$ cat src/rtl/safe_access_arbiter_if.sv
// Requester, response and safe-side signals of the safe access arbiter.
// The arbiter connects through the slave modport.
interface safe_access_arbiter_if;
    logic        req0_valid;
    logic [15:0] req0_pin;
    logic        req0_ready;
    logic        req1_valid;
    logic [15:0] req1_pin;
    logic        req1_ready;
    logic        rsp_valid;
    logic        rsp_id;
    logic        rsp_ok;
    logic        safe_reset;
    logic [3:0]  safe_din;
    logic        safe_din_valid;
    logic        safe_unlocked;
    logic        busy;
    logic        lockout;

    modport master (
        output req0_valid, req0_pin, req1_valid, req1_pin, safe_unlocked,
        input  req0_ready, req1_ready, rsp_valid, rsp_id, rsp_ok,
               safe_reset, safe_din, safe_din_valid, busy, lockout
    );

    modport slave (
        input  req0_valid, req0_pin, req1_valid, req1_pin, safe_unlocked,
        output req0_ready, req1_ready, rsp_valid, rsp_id, rsp_ok,
               safe_reset, safe_din, safe_din_valid, busy, lockout
    );
endinterface

$ cat src/rtl/safe_access_arbiter.sv
// Arbitrates two PIN requesters onto a digit-serial safe: resets the safe, sends
// four digits, samples unlocked, responds; backs off or locks out on failures.
module safe_access_arbiter #(
    parameter int unsigned RST_CYCLES    = 2,
    parameter int unsigned SETTLE_CYCLES = 1,
    parameter int unsigned COOLDOWN      = 8,
    parameter int unsigned MAX_FAILS     = 3
) (
    input  logic                 clk,
    input  logic                 reset,
    safe_access_arbiter_if.slave bus
);
    typedef enum logic [2:0] {IDLE, SRST, DIGIT, SETTLE, CHECK, COOL, LOCKOUT} state_t;

    state_t      state, state_d;
    logic [7:0]  cnt, cnt_d;
    logic [1:0]  dig, dig_d;
    logic [3:0]  fail, fail_d, fail_inc;
    logic        last, last_d;
    logic [15:0] pin, pin_d;
    logic        id, id_d;
    logic        rsp_valid_q, rsp_valid_d;
    logic        rsp_id_q, rsp_id_d;
    logic        rsp_ok_q, rsp_ok_d;
    logic        grant0, grant1;

    always_ff @(posedge clk) begin
        if (reset) begin
            state       <= IDLE;
            cnt         <= '0;
            dig         <= '0;
            fail        <= '0;
            last        <= 1'b1;
            pin         <= '0;
            id          <= 1'b0;
            rsp_valid_q <= 1'b0;
            rsp_id_q    <= 1'b0;
            rsp_ok_q    <= 1'b0;
        end else begin
            state       <= state_d;
            cnt         <= cnt_d;
            dig         <= dig_d;
            fail        <= fail_d;
            last        <= last_d;
            pin         <= pin_d;
            id          <= id_d;
            rsp_valid_q <= rsp_valid_d;
            rsp_id_q    <= rsp_id_d;
            rsp_ok_q    <= rsp_ok_d;
        end
    end

    assign fail_inc = (fail == '1) ? fail : fail + 4'd1;

    always_comb begin
        state_d     = state;
        cnt_d       = cnt;
        dig_d       = dig;
        fail_d      = fail;
        last_d      = last;
        pin_d       = pin;
        id_d        = id;
        rsp_valid_d = 1'b0;
        rsp_id_d    = 1'b0;
        rsp_ok_d    = 1'b0;
        grant0      = 1'b0;
        grant1      = 1'b0;
        case (state)
            IDLE: begin
                // On a tie the requester not served last wins (last=1 favours req0).
                if (!reset) begin
                    if (bus.req0_valid && (!bus.req1_valid || last)) grant0 = 1'b1;
                    else if (bus.req1_valid)                         grant1 = 1'b1;
                end
                if (grant0 || grant1) begin
                    pin_d   = grant0 ? bus.req0_pin : bus.req1_pin;
                    id_d    = grant1;
                    last_d  = grant1;
                    cnt_d   = 8'(RST_CYCLES - 1);
                    state_d = SRST;
                end
            end
            SRST: begin
                if (cnt == '0) begin
                    dig_d   = '0;
                    state_d = DIGIT;
                end else begin
                    cnt_d = cnt - 8'd1;
                end
            end
            DIGIT: begin
                if (dig == 2'd3) begin
                    if (SETTLE_CYCLES == 0) begin
                        state_d = CHECK;
                    end else begin
                        cnt_d   = 8'(SETTLE_CYCLES - 1);
                        state_d = SETTLE;
                    end
                end else begin
                    dig_d = dig + 2'd1;
                end
            end
            SETTLE: begin
                if (cnt == '0) state_d = CHECK;
                else           cnt_d   = cnt - 8'd1;
            end
            CHECK: begin
                rsp_valid_d = 1'b1;
                rsp_id_d    = id;
                rsp_ok_d    = bus.safe_unlocked;
                if (bus.safe_unlocked) begin
                    fail_d  = '0;
                    state_d = IDLE;
                end else begin
                    fail_d = fail_inc;
                    if (MAX_FAILS != 0 && fail_inc >= 4'(MAX_FAILS)) begin
                        state_d = LOCKOUT;
                    end else if (COOLDOWN == 0) begin
                        state_d = IDLE;
                    end else begin
                        cnt_d   = 8'(COOLDOWN - 1);
                        state_d = COOL;
                    end
                end
            end
            COOL: begin
                if (cnt == '0) state_d = IDLE;
                else           cnt_d   = cnt - 8'd1;
            end
            LOCKOUT: state_d = LOCKOUT;
            default: state_d = IDLE;
        endcase
    end

    assign bus.req0_ready     = grant0;
    assign bus.req1_ready     = grant1;
    assign bus.rsp_valid      = rsp_valid_q;
    assign bus.rsp_id         = rsp_id_q;
    assign bus.rsp_ok         = rsp_ok_q;
    assign bus.busy           = (state != IDLE);
    assign bus.lockout        = (state == LOCKOUT);
    assign bus.safe_reset     = !(state == DIGIT || state == SETTLE || state == CHECK);
    assign bus.safe_din_valid = (state == DIGIT);

    always_comb begin
        bus.safe_din = '0;
        if (state == DIGIT) begin
            case (dig)
                2'd0:    bus.safe_din = pin[15:12];
                2'd1:    bus.safe_din = pin[11:8];
                2'd2:    bus.safe_din = pin[7:4];
                default: bus.safe_din = pin[3:0];
            endcase
        end
    end
endmodule

$ cat src/flat_wrapper.sv
// flat-port wrapper written by rule: the top's interface ports become plain ports
module safe_access_arbiter_flat 
#(
    parameter int unsigned RST_CYCLES    = 2,
    parameter int unsigned SETTLE_CYCLES = 1,
    parameter int unsigned COOLDOWN      = 8,
    parameter int unsigned MAX_FAILS     = 3
)
  (clk, reset, bus_req0_valid, bus_req0_pin, bus_req1_valid, bus_req1_pin, bus_safe_unlocked, bus_req0_ready, bus_req1_ready, bus_rsp_valid, bus_rsp_id, bus_rsp_ok, bus_safe_reset, bus_safe_din, bus_safe_din_valid, bus_busy, bus_lockout);
  safe_access_arbiter_if bus_i ();
  input  logic clk;
  input  logic reset;
  input wire logic [$bits(bus_i.req0_valid)-1:0] bus_req0_valid;
  input wire logic [$bits(bus_i.req0_pin)-1:0] bus_req0_pin;
  input wire logic [$bits(bus_i.req1_valid)-1:0] bus_req1_valid;
  input wire logic [$bits(bus_i.req1_pin)-1:0] bus_req1_pin;
  input wire logic [$bits(bus_i.safe_unlocked)-1:0] bus_safe_unlocked;
  output wire logic [$bits(bus_i.req0_ready)-1:0] bus_req0_ready;
  output wire logic [$bits(bus_i.req1_ready)-1:0] bus_req1_ready;
  output wire logic [$bits(bus_i.rsp_valid)-1:0] bus_rsp_valid;
  output wire logic [$bits(bus_i.rsp_id)-1:0] bus_rsp_id;
  output wire logic [$bits(bus_i.rsp_ok)-1:0] bus_rsp_ok;
  output wire logic [$bits(bus_i.safe_reset)-1:0] bus_safe_reset;
  output wire logic [$bits(bus_i.safe_din)-1:0] bus_safe_din;
  output wire logic [$bits(bus_i.safe_din_valid)-1:0] bus_safe_din_valid;
  output wire logic [$bits(bus_i.busy)-1:0] bus_busy;
  output wire logic [$bits(bus_i.lockout)-1:0] bus_lockout;
  assign bus_i.req0_valid = bus_req0_valid;
  assign bus_i.req0_pin = bus_req0_pin;
  assign bus_i.req1_valid = bus_req1_valid;
  assign bus_i.req1_pin = bus_req1_pin;
  assign bus_i.safe_unlocked = bus_safe_unlocked;
  assign bus_req0_ready = bus_i.req0_ready;
  assign bus_req1_ready = bus_i.req1_ready;
  assign bus_rsp_valid = bus_i.rsp_valid;
  assign bus_rsp_id = bus_i.rsp_id;
  assign bus_rsp_ok = bus_i.rsp_ok;
  assign bus_safe_reset = bus_i.safe_reset;
  assign bus_safe_din = bus_i.safe_din;
  assign bus_safe_din_valid = bus_i.safe_din_valid;
  assign bus_busy = bus_i.busy;
  assign bus_lockout = bus_i.lockout;
  safe_access_arbiter #(.RST_CYCLES(RST_CYCLES), .SETTLE_CYCLES(SETTLE_CYCLES), .COOLDOWN(COOLDOWN), .MAX_FAILS(MAX_FAILS)) u_core (.clk(clk), .reset(reset), .bus(bus_i));
endmodule
$ cat config.mk
export PLATFORM = asap7
export DESIGN_NAME = safe_access_arbiter_flat
export DESIGN_NICKNAME = d
export VERILOG_FILES = /design/src/rtl/safe_access_arbiter_if.sv /design/src/rtl/safe_access_arbiter.sv /design/src/flat_wrapper.sv
export SDC_FILE = /design/constraint.sdc
export NUM_CORES = 1
export LEC_CHECK = 0
export BUFFER_PORTS_ARGS = -buffer_cell BUFx2_ASAP7_75t_R
export CAP_MARGIN = 10
export CORE_MARGIN = 1
export CORE_UTILIZATION = 60
export CORNER = TC
export CTS_BUF_LIST = BUFx8_ASAP7_75t_R
export DETAILED_ROUTE_END_ITERATION = 10
export PLACE_DENSITY = 0.89
export RECOVER_POWER = 25
export SYNTH_ARGS = -nofsm -noshare
export SYNTH_HDL_FRONTEND = slang
export SYNTH_SLANG_ARGS = --single-unit
export TNS_END_PERCENT = 20
$ cat constraint.sdc
# times in ps, capacitances in fF
create_clock -name clk -period 520 [get_ports clk]
set_input_delay 52 -clock clk [delete_from_list [all_inputs] [get_ports clk]]
set_output_delay 52 -clock clk [all_outputs]
set_load 2 [all_outputs]
==> results of run 1 <==
-- path summary, 6_finish.rpt --
check / endpoint / slack, ps / cells after the start / start
worst max register to register: u_core.cnt[1] / 193 / 5 / u_core.state[2]
worst max-delay path: bus_safe_din[1] / 178 / 5 / u_core.state[0]
worst min-delay path: u_core.bus.rsp_ok / 36 / 2 / bus_safe_unlocked
worst min register to register: u_core.cnt[7] / 68 / 2 / u_core.cnt[7]
-- cell families (layout without fill, tap and decap cells) --
kind of cell / count (synthesis) / after routing
and+or+nand+nor: 101 / 101
buffers and inverters: 41 / 82
DFF: 38 / 38
AOI/OAI and AO/OA: 83 / 83
-- power by group through the flow --
stage | clock, mW | sequential (mW) | combinational (mW)
6_report | 0.0692 | 0.135 | 0.145
5_1_grt | 0.0715 | 0.136 | 0.151
4_1_cts | 0.0696 | 0.135 | 0.144
3_5_place_dp | 0 | 0.137 | 0.144
3_3_place_gp | 0 | 0.137 | 0.141
2_1_floorplan | 0 | 0.131 | 0.137
-- critical path, stage by stage (launching register included) --
cell	delay (ps)
DFFHQNx1	96
NAND2x1	35
OR2x2	41
AO221x1	37
NOR2x1	13
BUFx2	22
-- per-stage QoR --
step / cell area (um^2) / hold slack, ps / cells / power [mW]
2_1_floorplan: 31.73 / 59.02 / 263 / 0.2678
3_3_place_gp: 35.52 / 65.34 / 348 / 0.2785
3_5_place_dp: 35.52 / 67.30 / 348 / 0.2814
4_1_cts: 36.67 / 34.32 / 356 / 0.3488
5_1_grt: 36.67 / 34.22 / 356 / 0.3588
6_report: 36.67 / 35.77 / 356 / 0.3494
-- synthesized netlist by cell type, types with 2 or more instances --
cell type and number:
BUFx2 13, OR3x1 9, AO21x1 29, AO32x1 5, OAI21x1 6, AND3x1 7, OA21x2 7, AND5x1 2
NAND2x1 28, NOR2x1 15, OR2x2 7, INVx1 24, AO221x1 6, AOI21x1 3, DFFHQNx1 38, OR4x1 2
AND2x2 25, BUFx3 2, AND4x1 3, OA211x2 23
-- layer usage --
layer  GRT usage  share of wire
M2        0.1905           0.37
M3        0.1621           0.47
M4       0.03258           0.10
M5       0.03994          0.059
M6             0              0
M7             0              0
-- registers in the layout, indices dropped and copies added, names as in the netlist --
signal and count:
u_core.bus.rsp_ok 1, u_core.last 1, u_core.id 1, u_core.bus.rsp_valid 1, u_core.state 3, u_core.bus.rsp_id 1, u_core.fail 4, u_core.dig 2
u_core.pin 16, u_core.cnt 8
-- cells in the final DEF (no fill, tap or decap) --
cell and n:
OAI21x1 6, OA211x2 23, AND4x1 3, AOI21x1 3
OR3x1 9, NAND2x1 28, OR5x1 1, OA22x2 1
AO221x2 1, NOR2x1 15, AO221x1 6, OR2x2 7
OR4x1 2, AND3x1 7, OR2x4 1, BUFx3 1
BUFx8 6, AO32x1 5, AND5x1 2, OA21x2 7
AOI211x1 1, AND4x2 1, DFFHQNx1 38, INVx2 1
AO31x2 1, BUFx2 49, AND2x2 25, INVx1 25
AO21x1 29
-- cell type report --
| type | count | area share |
|---|---|---|
| inverters | 24 | 0.02863 |
| flip-flops and latches | 38 | 0.3022 |
| multi-input cells | 184 | 0.4966 |
| well taps | 52 | 0.04135 |
| clock buffers | 6 | 0.02863 |
| clock inverters | 2 | 0.002783 |
| repair buffers | 50 | 0.09980 |
==> summary.txt, run 1 <==
Clock slew at reported path FFs - 15 ps
Vias per inst - 6.933
Sequential cell area - 11.08 um^2
CTS buffer count - 5
Complex-gate fraction of the synthesized area - 0.2886
Vias - 2468
Peak supply drop - 0.002185 V
Post-CTS Resized - 0
Post-Synthesis Cells - 263
Core area - 50.80 um^2
Crit end category - output pin
Die H - 9.271 um
Clk pwr share - 0.198
Least-Margin Pin Slew - 144.6 ps
Crit Path Category - flip-flop to output pin
Adder-cell area share of the yosys netlist - 0
IO buf count - 49
Arrival @ worst endpoint - 290 ps
P_sw - 0.1224 mW
FMAX - 2.920 GHz
Mapped cell area - 31.73 um^2
Area grow syn2layout - 15.58%
M2 wire length - 222 um
Outcome - finished clean
Top-area cell type share of the netlist area - 0.3493
Hold_buf cts - 0
Inserted Diodes - 0
Number of cell rows - 26
Skew final - 2.352 ps
Initial Util - 0.6246
Avg WL per Cell - 1.705 um
Period utilisation layout - 0.6585
Rel. slew slack - 0.5480
Detailed Place HPWL - 445.9 um
Synth unique cells - 29
Synth warnings - 1
Synth Area per Inst - 0.1206 um^2
I/O pins - 50
Register area share after synthesis - 0.3493
Pleak - 31.76 nW
Die width - 9.271 um
Sink Count - 38
Gr ovfl total - 0
Number of global-route vias before repair - 2344
Max Fanout on Critical Path - 14
Seq pwr share - 0.386
DRC Markers - 0
Final Hold Violating Endpoints - 0
M3 Wirelength - 285 um
PwrDens - 9528 nW/um^2
Initial DRC Count - 74
Hold Crit Class - primary input to flip-flop
Crit path launch type - flip-flop
Syn Nets - 300
Maxcap violations - 0
Minimum clock period - 342.4 ps
Final Max Tran Viols - 0
Main combinational cell family by area after synthesis - compound AO/OA/AOI/OAI gates
Xor/xnor share of the synthesized area - 0
H-tree depth - 2
# Post-CTS Setup Buffers - 0
Die ar. - 85.95 um^2
Area occupied by multi-input gates - 18.21 um^2
Worst-case clock buffer depth - 2
RSZ-0062 raised after global routing - false
Iteration count of the initial detailed-routing pass - 4
Nets - 340
Top_reg_cell synth - DFFHQNx1
# fillers - 269
Area leader, netlist - DFFHQNx1
Gpl congestion - 0.5536
Final setup margin - 177.6 ps
Largest net degree at the start of global routing - 35
Worst endpoint required time - 468 ps
Gate power share - 0.415
Simple-Gate Fraction of Synth Area - 0.2854
Final setup violation count - 0
Synth top area cells - DFFHQNx1 (35%), OA211x2 (8.5%), AO21x1 (8.0%)
First-pass GRT wire length - 986 um
Seq cells post-synth - 38
Share of post-route cells with drive strength above 1 - 0.4079
Post-DRT Antenna Nets - 0
DRT Wirelength - 607 um
CTS tree - built
Worst-Skew Late Latency - 48 ps
Clk root buf - BUFx8
Final core utilization - 0.7219
Setup TNS - 0 ps
FFs w/ async S/R, synth - 0
Total GRT Usage - 0.08679
Detail Route M4 WL - 63 um
Pre-CTS WS - 192.8 ps
Switching Share - 0.3504
Internal power - 0.2269 mW
(Power assumes the default switching activity.)
==> run 2, diff against run 1 <==
Settings changed: CORE_UTILIZATION 60 to 57, PLACE_DENSITY 0.89 to 0.85.
Clock period 520 ps to 326 ps, I/O delays scaled along.
==> run 2 against run 1 <==
Net effect: final area increased by 1.6%; clock power grew 59%; critical path depth unchanged; routed wire length is 1.8% lower; power is 61% higher; sequential share of layout area down 0.48 points; clock skew up 0.16 ps; register-to-register slack got worse by 150 ps; via count decreased by 0.36%.
==> summary.txt, run 2 (synthesis gave the netlist of run 1 again) <==
Vias per inst - 6.774
Detailed Place HPWL - 445.8 um
# fillers - 307
Clk root buf - BUFx8
Iteration count of the initial detailed-routing pass - 2
Final setup margin - 19.47 ps
Peak supply drop - 0.004787 V
Reg2Reg Setup Slack - 47 ps
FF-to-FF Start - u_core.cnt[0]
Share of post-route cells with drive strength above 1 - 0.4207
Total GRT Usage - 0.08442
Worst path top cell family by delay - flip-flops
Most frequent cells in the layout - BUFx2 (50), DFFHQNx1 (38), AO21x1 (29)
Post-DRT Antenna Nets - 0
Hold path cells - 2
Hold Crit Class - primary input to flip-flop
Crit Path Category - flip-flop to output pin
Area occupied by multi-input gates - 18.21 um^2
RSZ-0062 raised after global routing - false
Sink Count - 38
Arrival @ worst endpoint - 274 ps
Least-Margin Pin Slew - 108.1 ps
H-tree depth - 2
Max stage delay on crit path - 85 ps
CTS tree - built
Largest net degree at the start of global routing - 28
Die ar. - 89.49 um^2
Rel. slew slack - 0.6621
Area grow syn2layout - 17.46%
Die H - 9.460 um
Worst Hold Path EP - u_core.cnt[3]
Minimum clock period - 306.5 ps
Pre-CTS WS - 44.36 ps
Worst-case clock buffer depth - 2
Largest regs - u_core.pin x16, u_core.cnt x8, u_core.fail x4
Final core utilization - 0.6910
PwrDens - 15070 nW/um^2
Final setup violation count - 0
Die width - 9.460 um
Vias - 2459
FMAX - 3.262 GHz
Capture point of the worst reg-to-reg path - u_core.state[2]
I/O pins - 50
Avg WL per Cell - 1.642 um
Number of global-route vias before repair - 2235
Skew final - 2.516 ps
Leading cell type in the layout, fill and taps excluded - BUFx2
Gpl congestion - 0.5296
Reg2Reg Depth - 6
Crit end category - output pin
Period utilisation layout - 0.9403
DRT Wirelength - 596 um
Clock slew at reported path FFs - 15 ps
Maxcap violations - 0
Finished Layout Cells - 363
Post-CTS Resized - 0
Gr ovfl total - 0
Outcome - finished clean
Cells after DPL - 356
# Post-CTS Setup Buffers - 0
CP max stage cell - DFFHQNx1
Inserted Diodes - 0
Worst-path cell chain - NAND2x1, OR2x2, AO221x1, NOR2x1, BUFx2
DRC Markers - 0
Worst-Skew Late Latency - 48 ps
Worst endpoint required time - 293 ps
Pleak - 32.67 nW
Max Fanout on Critical Path - 10
Setup TNS - 0 ps
Reg with most FFs - u_core.pin
Min-delay src - reset
CTS buffer count - 5
Number of cell rows - 27
Initial Util - 0.5883
CP Buf/Inv Count - 1
Nets - 346
Crit path launch type - flip-flop
Sequential cell area - 11.08 um^2
Core area - 53.93 um^2
Final Max Tran Viols - 0
CP Launch Point - u_core.state[0]
Initial DRC Count - 44
Final Hold Violating Endpoints - 0
IO buf count - 49
Max reg flops - 16
First-pass GRT wire length - 974 um
Hold_buf cts - 0
-- run 2: power by group --
group          leakage, nW  switching (mW)  internal, mW
Clock                 1.51          0.0462        0.0637
Sequential            8.47          0.0287         0.185
Combinational         22.7           0.119         0.119
-- run 2: through the flow --
stage / instance area, um^2 / power (mW) / hold slack, ps
after floorplan: 31.73 / 0.4271 / 39.62
after global placement: 36.16 / 0.4516 / 64.86
after detailed placement: 36.16 / 0.4544 / 65.15
after CTS: 37.28 / 0.5619 / 14.04
after global routing: 37.27 / 0.5789 / 15.51
final: 37.27 / 0.5616 / 14.49
-- run 2: final cells by class --
class	instances	share of cell area
Timing Repair Buffer	56	0.1135
Multi-Input combinational cell	184	0.4887
Clock inverter	1	0.001956
Sequential cell	38	0.2973
Tap cell	54	0.04225
Inverter	24	0.02817
Clock buffer	6	0.02817
-- run 2: how the worst max path moves through the flow --
stage / slack [ps] / end / cells after the start
finish: 19 / bus_safe_din[2] / 5
global placement: 45 / u_core.state[2] / 6
CTS: 20 / bus_safe_din[2] / 5
floorplan: 41 / u_core.cnt[2] / 7
global route: 11 / bus_safe_din[0] / 5
detailed placement: 44 / u_core.state[2] / 6
-- run 2: per-layer routing --
metal	part of all wire	wire length, um	GRT usage
M7	0	0	0
M2	0.41	242	0.1929
M4	0.097	58	0.03747
M5	0.045	27	0.02997
M3	0.45	267	0.1534
M6	0	0	0
==> run 3, diff against run 2 <==
Settings changed: CORE_MARGIN 1 to 1.5.
==> run 3 against run 2 <==
Net effect: die area rose by 22%; flip-flop and latch count did not move; critical path depth did not move; cell count rose by 0.55%; sequential power barely moved; highest routed layer unchanged; via count rose by 4.0%; largest cell class unchanged; maximum frequency rose by 0.19%; combinational power rose by 3%.
==> summary.txt, run 3 (synthesis gave the netlist of run 1 again) <==
FF-to-FF Start - u_core.cnt[0]
Sink Count - 38
Worst-path cell chain - BUFx2, INVx1, NAND2x1, OA21x2, BUFx2
PwrDens - 15170 nW/um^2
Area occupied by multi-input gates - 18.21 um^2
Clock slew at reported path FFs - 16 ps
Clk root buf - BUFx8
Pleak - 32.87 nW
Worst endpoint required time - 293 ps
Detailed Place HPWL - 486.5 um
Largest regs - u_core.pin x16, u_core.cnt x8, u_core.fail x4
Initial Util - 0.5883
# fillers - 287
DRT Wirelength - 634 um
Min-delay src - bus_safe_unlocked
Vias - 2557
Worst path top cell family by delay - buffers and inverters
Nets - 347
Die width - 10.46 um
RSZ-0062 raised after global routing - false
Hold_buf cts - 0
Total GRT Usage - 0.07170
Reg with most FFs - u_core.pin
Final Max Tran Viols - 0
Least-Margin Pin Slew - 107.4 ps
Max stage delay on crit path - 78 ps
Max reg flops - 16
# Post-CTS Setup Buffers - 0
Die H - 10.46 um
Setup TNS - 0 ps
Crit-path most repeated cell - BUFx2
H-tree depth - 2
Crit path launch type - flip-flop
Worst-case clock buffer depth - 2
Crit Path Category - flip-flop to output pin
Post-DRT Antenna Nets - 0
Max Fanout on Critical Path - 8
Leading cell type in the layout, fill and taps excluded - BUFx2
CP max stage cell - DFFHQNx1
Number of cell rows - 27
Minimum clock period - 306.0 ps
CP Buf/Inv Count - 3
Maxcap violations - 0
Worst-Skew Late Latency - 48 ps
Number of global-route vias before repair - 2325
Outcome - finished clean
CP Launch Point - u_core.state[2]
Sequential cell area - 11.08 um^2
FMAX - 3.268 GHz
Skew final - 2.476 ps
I/O pins - 50
First-pass GRT wire length - 1.050 mm
DRC Markers - 0
Die ar. - 109.4 um^2
Crit end category - output pin
Inserted Diodes - 0
Share of post-route cells with drive strength above 1 - 0.4212
IO buf count - 49
Area grow syn2layout - 17.97%
Tot Pwr - 0.5676 mW
Peak supply drop - 0.003433 V
Hold Crit Class - primary input to flip-flop
Vias per inst - 7.005
Arrival @ worst endpoint - 273 ps
Period utilisation layout - 0.9385
Avg WL per Cell - 1.737 um
Final setup violation count - 0
Most frequent cells in the layout - BUFx2 (51), DFFHQNx1 (38), AO21x1 (29)
Core area - 53.93 um^2
CTS tree - built
Gr ovfl total - 0
Rel. slew slack - 0.6643
Final Hold Violating Endpoints - 0
Largest net degree at the start of global routing - 24
Iteration count of the initial detailed-routing pass - 2
Post-CTS Resized - 0
Gpl congestion - 0.5363
CTS buffer count - 5
Initial DRC Count - 60
run 3: worst paths after layout:
kind	endpoint	slack (ps)	depth (start not counted)
max reg2reg	u_core.state[2]	47	6
max	bus_safe_reset	20	5
min	u_core.bus.rsp_ok	15	2
min reg2reg	u_core.cnt[7]	67	2
run 3: power breakdown:
part	switching (mW)	internal, mW	leakage [nW]
clock	0.0465	0.0637	1.51
combinational	0.123	0.121	22.9
sequential	0.0284	0.185	8.47
run 3: per-stage QoR:
step | util | instances | area, um^2 | hold slack (ps) | setup WS [ps]
after floorplan | - | 263 | 31.73 | 39.62 | 41.32
after global placement | 0.6732 | 357 | 36.30 | 65.86 | 49.01
after detailed placement | 0.6732 | 357 | 36.30 | 67.28 | 46.69
after CTS | 0.6945 | 365 | 37.46 | 15.23 | 23.66
after global routing | 0.6940 | 365 | 37.43 | 14.72 | 9.284
final | 0.6940 | 365 | 37.43 | 14.85 | 20.04
run 3: metal layers:
layer | wire length, um | part of all wire | track usage | up-vias
M1 | - | - | - | 1011
M2 | 237 | 0.37 | 0.1551 | 1341
M3 | 286 | 0.45 | 0.1307 | 173
M4 | 80 | 0.13 | 0.04162 | 32
M5 | 29 | 0.046 | 0.02379 | 0
M6 | 0 | 0 | 0 | 0
M7 | 0 | 0 | 0 | -
run 3: area by class of cell:
| cell class | instances | area share |
|---|---|---|
| multi-input cells | 184 | 0.4866 |
| flip-flops and latches | 38 | 0.2961 |
| repair buffers | 57 | 0.1165 |
| well taps | 54 | 0.04207 |
| clock buffers | 6 | 0.02805 |
| inverters | 24 | 0.02805 |
| clock inverters | 2 | 0.002727 |
